[config.mk]
export PLATFORM = ihp-sg13g2
export DESIGN_NAME = dlx_mem_arbiter_flat
export DESIGN_NICKNAME = d
export VERILOG_FILES = /design/src/rtl/dlx_mem_arbiter_if.sv /design/src/rtl/dlx_mem_arbiter.sv /design/src/flat_wrapper.sv
export SDC_FILE = /design/constraint.sdc
export NUM_CORES = 1
export LEC_CHECK = 0
export ABC_AREA = 1
export BUFFER_PORTS_ARGS = -buffer_cell sg13g2_buf_2
export CAP_MARGIN = 5
export CORE_MARGIN = 20
export CORE_UTILIZATION = 50
export CTS_CLUSTER_SIZE = 5
export DETAILED_ROUTE_END_ITERATION = 6
export MAX_ROUTING_LAYER = Metal4
export PLACE_DENSITY = 0.81
export SYNTH_ARGS = -nofsm -noshare
export SYNTH_HDL_FRONTEND = slang
export SYNTH_SLANG_ARGS = --single-unit
[constraint.sdc]
create_clock -name clk -period 3.7 [get_ports clk]
set_input_delay 0.185 -clock clk [delete_from_list [all_inputs] [get_ports clk]]
set_output_delay 0.185 -clock clk [all_outputs]
set_load 0.1 [all_outputs]
[src/rtl/dlx_mem_arbiter_if.sv]
//------------------------------------------------------------------------------
// Module      : dlx_mem_arbiter_if
// Description : Core-side and memory-side bus bundle of the DLX memory arbiter.
// Revision    : 1.0 - initial release
//------------------------------------------------------------------------------
`default_nettype none

interface dlx_mem_arbiter_if #(
  parameter int WIDTH = 32,
  parameter int CNTW  = 16
);
  // core instruction port
  logic             iread;
  logic [WIDTH-1:0] iaddr;
  logic [WIDTH-1:0] iin;
  // core data port
  logic             dread;
  logic             dwrite;
  logic [WIDTH-1:0] daddr;
  logic [WIDTH-1:0] dout;
  logic [WIDTH-1:0] din;
  logic             stall;
  // external memory
  logic             mreq;
  logic             mwr;
  logic [WIDTH-1:0] maddr;
  logic [WIDTH-1:0] mwdata;
  logic [WIDTH-1:0] mrdata;
  logic             mready;
  // status
  logic             bus_err;
  logic             prot_err;
  logic [CNTW-1:0]  stall_cnt;

  modport slave (
    input  iread, iaddr, dread, dwrite, daddr, dout, mrdata, mready,
    output iin, din, stall, mreq, mwr, maddr, mwdata, bus_err, prot_err, stall_cnt
  );

  modport master (
    output iread, iaddr, dread, dwrite, daddr, dout, mrdata, mready,
    input  iin, din, stall, mreq, mwr, maddr, mwdata, bus_err, prot_err, stall_cnt
  );
endinterface

`default_nettype wire

[src/rtl/dlx_mem_arbiter.sv]
//------------------------------------------------------------------------------
// Module      : dlx_mem_arbiter
// Description : Serialises DLX data and fetch requests onto one variable-latency
//               memory, stalling the pipeline until both are served.
// Revision    : 1.0 - initial release
//------------------------------------------------------------------------------
`default_nettype none

module dlx_mem_arbiter #(
  parameter int WIDTH   = 32,
  parameter int TIMEOUT = 15,
  parameter int CNTW    = 16
) (
  input wire               clk,
  input wire               rst,
  dlx_mem_arbiter_if.slave bus
);

  typedef enum logic [1:0] {
    ST_IDLE = 2'd0,
    ST_DATA = 2'd1,
    ST_INST = 2'd2,
    ST_DONE = 2'd3
  } state_t;

  localparam logic [7:0] c_wait_limit = 8'(TIMEOUT - 1);

  state_t           r_state;
  state_t           w_state_nxt;
  logic             r_mreq,      w_mreq_nxt;
  logic             r_mwr,       w_mwr_nxt;
  logic [WIDTH-1:0] r_maddr,     w_maddr_nxt;
  logic [WIDTH-1:0] r_mwdata,    w_mwdata_nxt;
  logic [WIDTH-1:0] r_iin,       w_iin_nxt;
  logic [WIDTH-1:0] r_din,       w_din_nxt;
  logic [7:0]       r_wait_cnt,  w_wait_nxt;
  logic             r_bus_err;
  logic             r_prot_err;
  logic [CNTW-1:0]  r_stall_cnt;

  logic w_any_req;
  logic w_data_req;
  logic w_stall;
  logic w_serving;
  logic w_timeout;
  logic w_finish;

  assign w_any_req  = bus.iread | bus.dread | bus.dwrite;
  assign w_data_req = bus.dread | bus.dwrite;
  assign w_stall    = (r_state != ST_DONE) & w_any_req;

  // MReady only counts while an access is actually outstanding; a real
  // MReady on the last allowed cycle wins over the timeout.
  assign w_serving  = ((r_state == ST_DATA) | (r_state == ST_INST)) & r_mreq;
  assign w_timeout  = w_serving & ~bus.mready & (r_wait_cnt == c_wait_limit);
  assign w_finish   = w_serving & (bus.mready | w_timeout);

  always_ff @(posedge clk) begin
    if (rst) begin
      r_state     <= ST_IDLE;
      r_mreq      <= 1'b0;
      r_mwr       <= 1'b0;
      r_maddr     <= '0;
      r_mwdata    <= '0;
      r_iin       <= '0;
      r_din       <= '0;
      r_wait_cnt  <= '0;
      r_bus_err   <= 1'b0;
      r_prot_err  <= 1'b0;
      r_stall_cnt <= '0;
    end else begin
      r_state    <= w_state_nxt;
      r_mreq     <= w_mreq_nxt;
      r_mwr      <= w_mwr_nxt;
      r_maddr    <= w_maddr_nxt;
      r_mwdata   <= w_mwdata_nxt;
      r_iin      <= w_iin_nxt;
      r_din      <= w_din_nxt;
      r_wait_cnt <= w_wait_nxt;
      r_bus_err  <= r_bus_err | w_timeout;
      r_prot_err <= r_prot_err | (bus.dread & bus.dwrite);
      if (w_stall && !(&r_stall_cnt)) begin
        r_stall_cnt <= r_stall_cnt + 1'b1;
      end
    end
  end

  always_comb begin
    w_state_nxt  = r_state;
    w_mreq_nxt   = r_mreq;
    w_mwr_nxt    = r_mwr;
    w_maddr_nxt  = r_maddr;
    w_mwdata_nxt = r_mwdata;
    w_iin_nxt    = r_iin;
    w_din_nxt    = r_din;
    w_wait_nxt   = r_wait_cnt;

    if (r_mreq && !bus.mready) begin
      w_wait_nxt = r_wait_cnt + 8'd1;
    end

    unique case (r_state)
      ST_IDLE: begin
        // Data first: MEM is the older pipeline stage. Simultaneous
        // read and write resolve to a write.
        if (w_data_req) begin
          w_state_nxt  = ST_DATA;
          w_mreq_nxt   = 1'b1;
          w_mwr_nxt    = bus.dwrite;
          w_maddr_nxt  = bus.daddr;
          w_mwdata_nxt = bus.dout;
          w_wait_nxt   = '0;
        end else if (bus.iread) begin
          w_state_nxt  = ST_INST;
          w_mreq_nxt   = 1'b1;
          w_mwr_nxt    = 1'b0;
          w_maddr_nxt  = bus.iaddr;
          w_wait_nxt   = '0;
        end
      end

      ST_DATA: begin
        if (w_finish) begin
          if (!r_mwr) begin
            w_din_nxt = w_timeout ? '0 : bus.mrdata;
          end
          if (bus.iread) begin
            w_state_nxt = ST_INST;
            w_mreq_nxt  = 1'b1;
            w_mwr_nxt   = 1'b0;
            w_maddr_nxt = bus.iaddr;
            w_wait_nxt  = '0;
          end else begin
            w_state_nxt = ST_DONE;
            w_mreq_nxt  = 1'b0;
          end
        end
      end

      ST_INST: begin
        if (w_finish) begin
          w_iin_nxt   = w_timeout ? '0 : bus.mrdata;
          w_state_nxt = ST_DONE;
          w_mreq_nxt  = 1'b0;
        end
      end

      ST_DONE: begin
        w_state_nxt = ST_IDLE;
      end

      default: begin
        w_state_nxt = ST_IDLE;
      end
    endcase
  end

  assign bus.stall     = w_stall;
  assign bus.mreq      = r_mreq;
  assign bus.mwr       = r_mwr;
  assign bus.maddr     = r_maddr;
  assign bus.mwdata    = r_mwdata;
  assign bus.iin       = r_iin;
  assign bus.din       = r_din;
  assign bus.bus_err   = r_bus_err;
  assign bus.prot_err  = r_prot_err;
  assign bus.stall_cnt = r_stall_cnt;

endmodule

`default_nettype wire

[src/flat_wrapper.sv]
// flat-port wrapper written by rule: the top's interface ports become plain ports
module dlx_mem_arbiter_flat 
#(
  parameter int WIDTH   = 32,
  parameter int TIMEOUT = 15,
  parameter int CNTW    = 16
)
  (clk, rst, bus_iread, bus_iaddr, bus_dread, bus_dwrite, bus_daddr, bus_dout, bus_mrdata, bus_mready, bus_iin, bus_din, bus_stall, bus_mreq, bus_mwr, bus_maddr, bus_mwdata, bus_bus_err, bus_prot_err, bus_stall_cnt);
  dlx_mem_arbiter_if #(.WIDTH(WIDTH), .CNTW(CNTW)) bus_i ();
  input wire clk;
  input wire rst;
  input wire logic [$bits(bus_i.iread)-1:0] bus_iread;
  input wire logic [$bits(bus_i.iaddr)-1:0] bus_iaddr;
  input wire logic [$bits(bus_i.dread)-1:0] bus_dread;
  input wire logic [$bits(bus_i.dwrite)-1:0] bus_dwrite;
  input wire logic [$bits(bus_i.daddr)-1:0] bus_daddr;
  input wire logic [$bits(bus_i.dout)-1:0] bus_dout;
  input wire logic [$bits(bus_i.mrdata)-1:0] bus_mrdata;
  input wire logic [$bits(bus_i.mready)-1:0] bus_mready;
  output wire logic [$bits(bus_i.iin)-1:0] bus_iin;
  output wire logic [$bits(bus_i.din)-1:0] bus_din;
  output wire logic [$bits(bus_i.stall)-1:0] bus_stall;
  output wire logic [$bits(bus_i.mreq)-1:0] bus_mreq;
  output wire logic [$bits(bus_i.mwr)-1:0] bus_mwr;
  output wire logic [$bits(bus_i.maddr)-1:0] bus_maddr;
  output wire logic [$bits(bus_i.mwdata)-1:0] bus_mwdata;
  output wire logic [$bits(bus_i.bus_err)-1:0] bus_bus_err;
  output wire logic [$bits(bus_i.prot_err)-1:0] bus_prot_err;
  output wire logic [$bits(bus_i.stall_cnt)-1:0] bus_stall_cnt;
  assign bus_i.iread = bus_iread;
  assign bus_i.iaddr = bus_iaddr;
  assign bus_i.dread = bus_dread;
  assign bus_i.dwrite = bus_dwrite;
  assign bus_i.daddr = bus_daddr;
  assign bus_i.dout = bus_dout;
  assign bus_i.mrdata = bus_mrdata;
  assign bus_i.mready = bus_mready;
  assign bus_iin = bus_i.iin;
  assign bus_din = bus_i.din;
  assign bus_stall = bus_i.stall;
  assign bus_mreq = bus_i.mreq;
  assign bus_mwr = bus_i.mwr;
  assign bus_maddr = bus_i.maddr;
  assign bus_mwdata = bus_i.mwdata;
  assign bus_bus_err = bus_i.bus_err;
  assign bus_prot_err = bus_i.prot_err;
  assign bus_stall_cnt = bus_i.stall_cnt;
  dlx_mem_arbiter #(.WIDTH(WIDTH), .TIMEOUT(TIMEOUT), .CNTW(CNTW)) u_core (.clk(clk), .rst(rst), .bus(bus_i));
endmodule
==> flow_metrics.py <==
metrics = {
    "run_status": {
        "outcome": "complete, but fails checks",
        "violations": "fanout limit",
    },
    "critical_path": {
        "crit_fanout": 8,
        "end_kind": "flop",
        "endpoint": "u_core.bus.iin[25]",
        "ff2ff_setup_slack_ps": 1680,
        "cp.required_ps": 3940,
        "critical_path_class": "flop to flop",
        "regToRegStartpoint": "u_core.r_state[1]",
        "reg2reg_to": "u_core.bus.iin[25]",
        "cp-start-kind": "flop",
        "r2r_cells": 14,
        "startpoint": "u_core.r_state[1]",
        "critPathArrivalTime_ps": 2270,
    },
    "cells_and_area": {
        "seq_area_sq_mm": 0.007740,
        "multi_input_area_sq_mm": 0.004574,
        "drive_above_1_share_pct": 25.30,
        "area_growth_pct": 40.19,
        "nets": 1482,
        "design_area_sq_mm": 0.01878,
        "fin_util_pct": 72.48,
        "n_fill_cell": 1158,
        "insertedDiodeCount": 0,
    },
    "place": {
        "portBuffers": 282,
        "placed_cell_area_sq_mm": 0.01713,
        "gp_congestion": 0.7483,
        "dp_slack_ps": 1696,
        "hpwl_mm": 26.39,
    },
    "die": {
        "core.rowCount": 42,
        "core_sq_mm": 0.02591,
        "fp.dieH_um": 203.7,
        "taps": 0,
        "start_util_pct": 51.70,
        "dieArea_sq_mm": 0.04149,
        "io-pin-count": 283,
        "die_w_um": 203.7,
    },
    "routing": {
        "drt_iter0_drc": 370,
        "routedWlPerCell_um": 24.17,
        "post-route-drc-count": 0,
        "vias_per_cell": 5.288,
        "dr_wl_metal3_mm": 14.17,
        "vias": 7128,
        "wirelength_mm": 32.58,
        "wirelength_metal2_mm": 17.58,
        "dr_wl_metal4_um": 827,
        "firstDrtPassIters": 4,
        "ant_nets": 0,
    },
    "clocking": {
        "ctsHtreeMaxLevel": 5,
        "clock_sinks": 158,
        "cts_resized": 0,
        "cts_setup_buffers": 0,
        "clk_pin_slew_worst_paths_ps": 30,
        "tritoncts": "built",
        "cts_inserted_buffers": 49,
        "holdBufCountCts": 6,
        "clockBufferDepth": 3,
        "clock_latency_ps": 370,
        "ctsRootBufferMaster": "buf_8",
    },
    "global_route": {
        "antenna_found_initial": 0,
        "grt_pass1_wl_mm": 49.21,
        "gr-usage-all-layers_pct": 14.20,
        "grt-ovfl-total": 0,
        "grt_pass1_vias": 7268,
        "grt_max_degree": 17,
    },
    "logic_synthesis": {
        "synth_commonest_cells": "180 x o21ai_1, 158 x dfrbpq_1, 146 x a21oi_1",
        "ys_seq_area_share_pct": 57.78,
        "synth_flop_cell": "dfrbpq_1",
        "yosysMostFrequentCell": "o21ai_1",
        "synth_top_area_cell": "dfrbpq_1",
        "synth_top_cell_area_share_pct": 57.78,
        "synth.avg_cell_area_sq_um": 16.08,
        "yosys_warnings": 1,
        "syn_area_sq_mm": 0.01340,
        "netlist_instances": 833,
        "ys_ff_latch": 158,
        "synth_cell_types": 29,
        "synth.area.top_cells": "dfrbpq_1 58%, o21ai_1 12%, a21oi_1 9.9%",
    },
    "timing": {
        "worst_slew_pin_slew_ps": 419.1,
        "fmax_ghz": 0.4941,
        "fin_crit_ps": 2024,
        "rsz0062_at_grt": "no",
        "setup_viol": 0,
        "max-slew-margin-rel_pct": 83.28,
        "finalWorstSetupSlack_ps": 1676,
        "drv_fanout": 1,
        "fin_crit_sh_pct": 54.70,
        "finalMaxSlewViolations": 0,
        "finClkSkew_ps": 4.380,
        "tns_ps": 0,
        "hold_violations": 0,
    },
    "worst_hold_path": {
        "hp-class": "input pin to flop",
    },
    "pwr": {
        "p_leak_nw": 584.8,
        "vdd_drop_max_v": 0.008170,
        "power_density_mw_per_mm2": 370.6,
    },
    "job": {
        "cap_violations": 0,
    },
}
==> sequential cells by signal, indices dropped and copies added, names as in the netlist <==
name	flops
u_core.bus.din	32
u_core.bus.iin	32
u_core.bus.maddr	32
u_core.bus.mwdata	32
u_core.bus.stall_cnt	16
u_core.r_wait_cnt	8
u_core.r_state	2
u_core.bus.bus_err	1
u_core.bus.mreq	1
u_core.bus.mwr	1
u_core.bus.prot_err	1
==> worst min path at each step <==
| stage | cells past startpoint | slack [ps] | end | startpoint |
|---|---|---|---|---|
| after floorplan | 2 | 280 | u_core.r_wait_cnt[6] | u_core.r_wait_cnt[6] |
| after global placement | 2 | 270 | u_core.bus.mwdata[29] | u_core.bus.mwdata[29] |
| after detailed placement | 2 | 280 | u_core.bus.mwdata[20] | u_core.bus.mwdata[20] |
| after CTS | 3 | 0.1 | u_core.bus.din[17] | bus_mrdata[17] |
| after global routing | 3 | 0.1 | u_core.bus.mwdata[11] | bus_dout[11] |
| final | 3 | 20 | u_core.bus.din[26] | bus_mrdata[26] |
==> critical path: stages (launching register included) <==
cell and delay, ps:
dfrbpq_1 210, inv_1 60, nor2_1 110, nor2_1 80, nor2_1 80, inv_1 50
a21oi_2 80, nand2_1 210, inv_2 120, buf_1 170, buf_1 190, buf_1 190
buf_1 190, o21ai_1 90, a21oi_1 70
==> power by group <==
part           total [mW]  internal, mW  switching, mW
clock                1.84          1.28          0.561
sequential           2.93          2.80          0.128
combinational        2.19         0.428           1.76
==> cell usage in the layout, fill, tap and decap left out, drive strengths merged <==
cell type,synthesis,layout
a21o,1,1
a21oi,148,148
a22oi,1,1
and2,1,1
buf,62,410
dfrbpq,158,158
dlygate4sd3,0,8
inv,97,99
nand2,59,59
nand2b,4,4
nand3,16,16
nand3b,1,1
nand4,3,3
nor2,51,51
nor2b,9,9
nor3,30,30
nor4,2,2
o21ai,180,180
or2,1,1
tiehi,1,158
xnor2,7,7
xor2,1,1
==> cell families after synthesis <==
| family | count (synthesis) | share of synthesized area, % |
|---|---|---|
| other | 1 | 0.05418 |
| flip-flops | 158 | 57.78 |
| XOR/XNOR | 8 | 0.8669 |
| AO/OA/AOI/OAI | 330 | 22.47 |
| AND/OR/NAND/NOR | 177 | 10.81 |
| buffers and inverters | 159 | 8.018 |
==> layer usage <==
| metal | track usage (%) | part of all wire, % | up-vias |
|---|---|---|---|
| Metal1 | - | - | 3788 |
| Metal2 | 25.92 | 54 | 3206 |
| Metal3 | 16.14 | 43 | 134 |
| Metal4 | 0 | 2.5 | 0 |
| Metal5 | - | 0 | - |
==> metrics by stage <==
| step | hold slack [ps] | std cells | power (mW) |
|---|---|---|---|
| finish | 18.10 | 1348 | 6.959 |
| global route | 0.1053 | 1348 | 7.192 |
| CTS | 0.1430 | 1346 | 6.977 |
| detailed placement | 278.0 | 1289 | 5.124 |
| global placement | 273.8 | 1289 | 5.088 |
| floorplan | 280.6 | 990 | 4.606 |
==> final cells by class <==
type,instances,share of cell area [%]
Sequential cell,158,41.22
Timing Repair Buffer,369,17.37
Inverter,97,2.879
Tie cell,158,6.106
Clock inverter,2,0.05797
Clock buffer,49,8.010
Multi-Input combinational cell,515,24.36
Note: power is estimated with default switching activity, not from simulation.
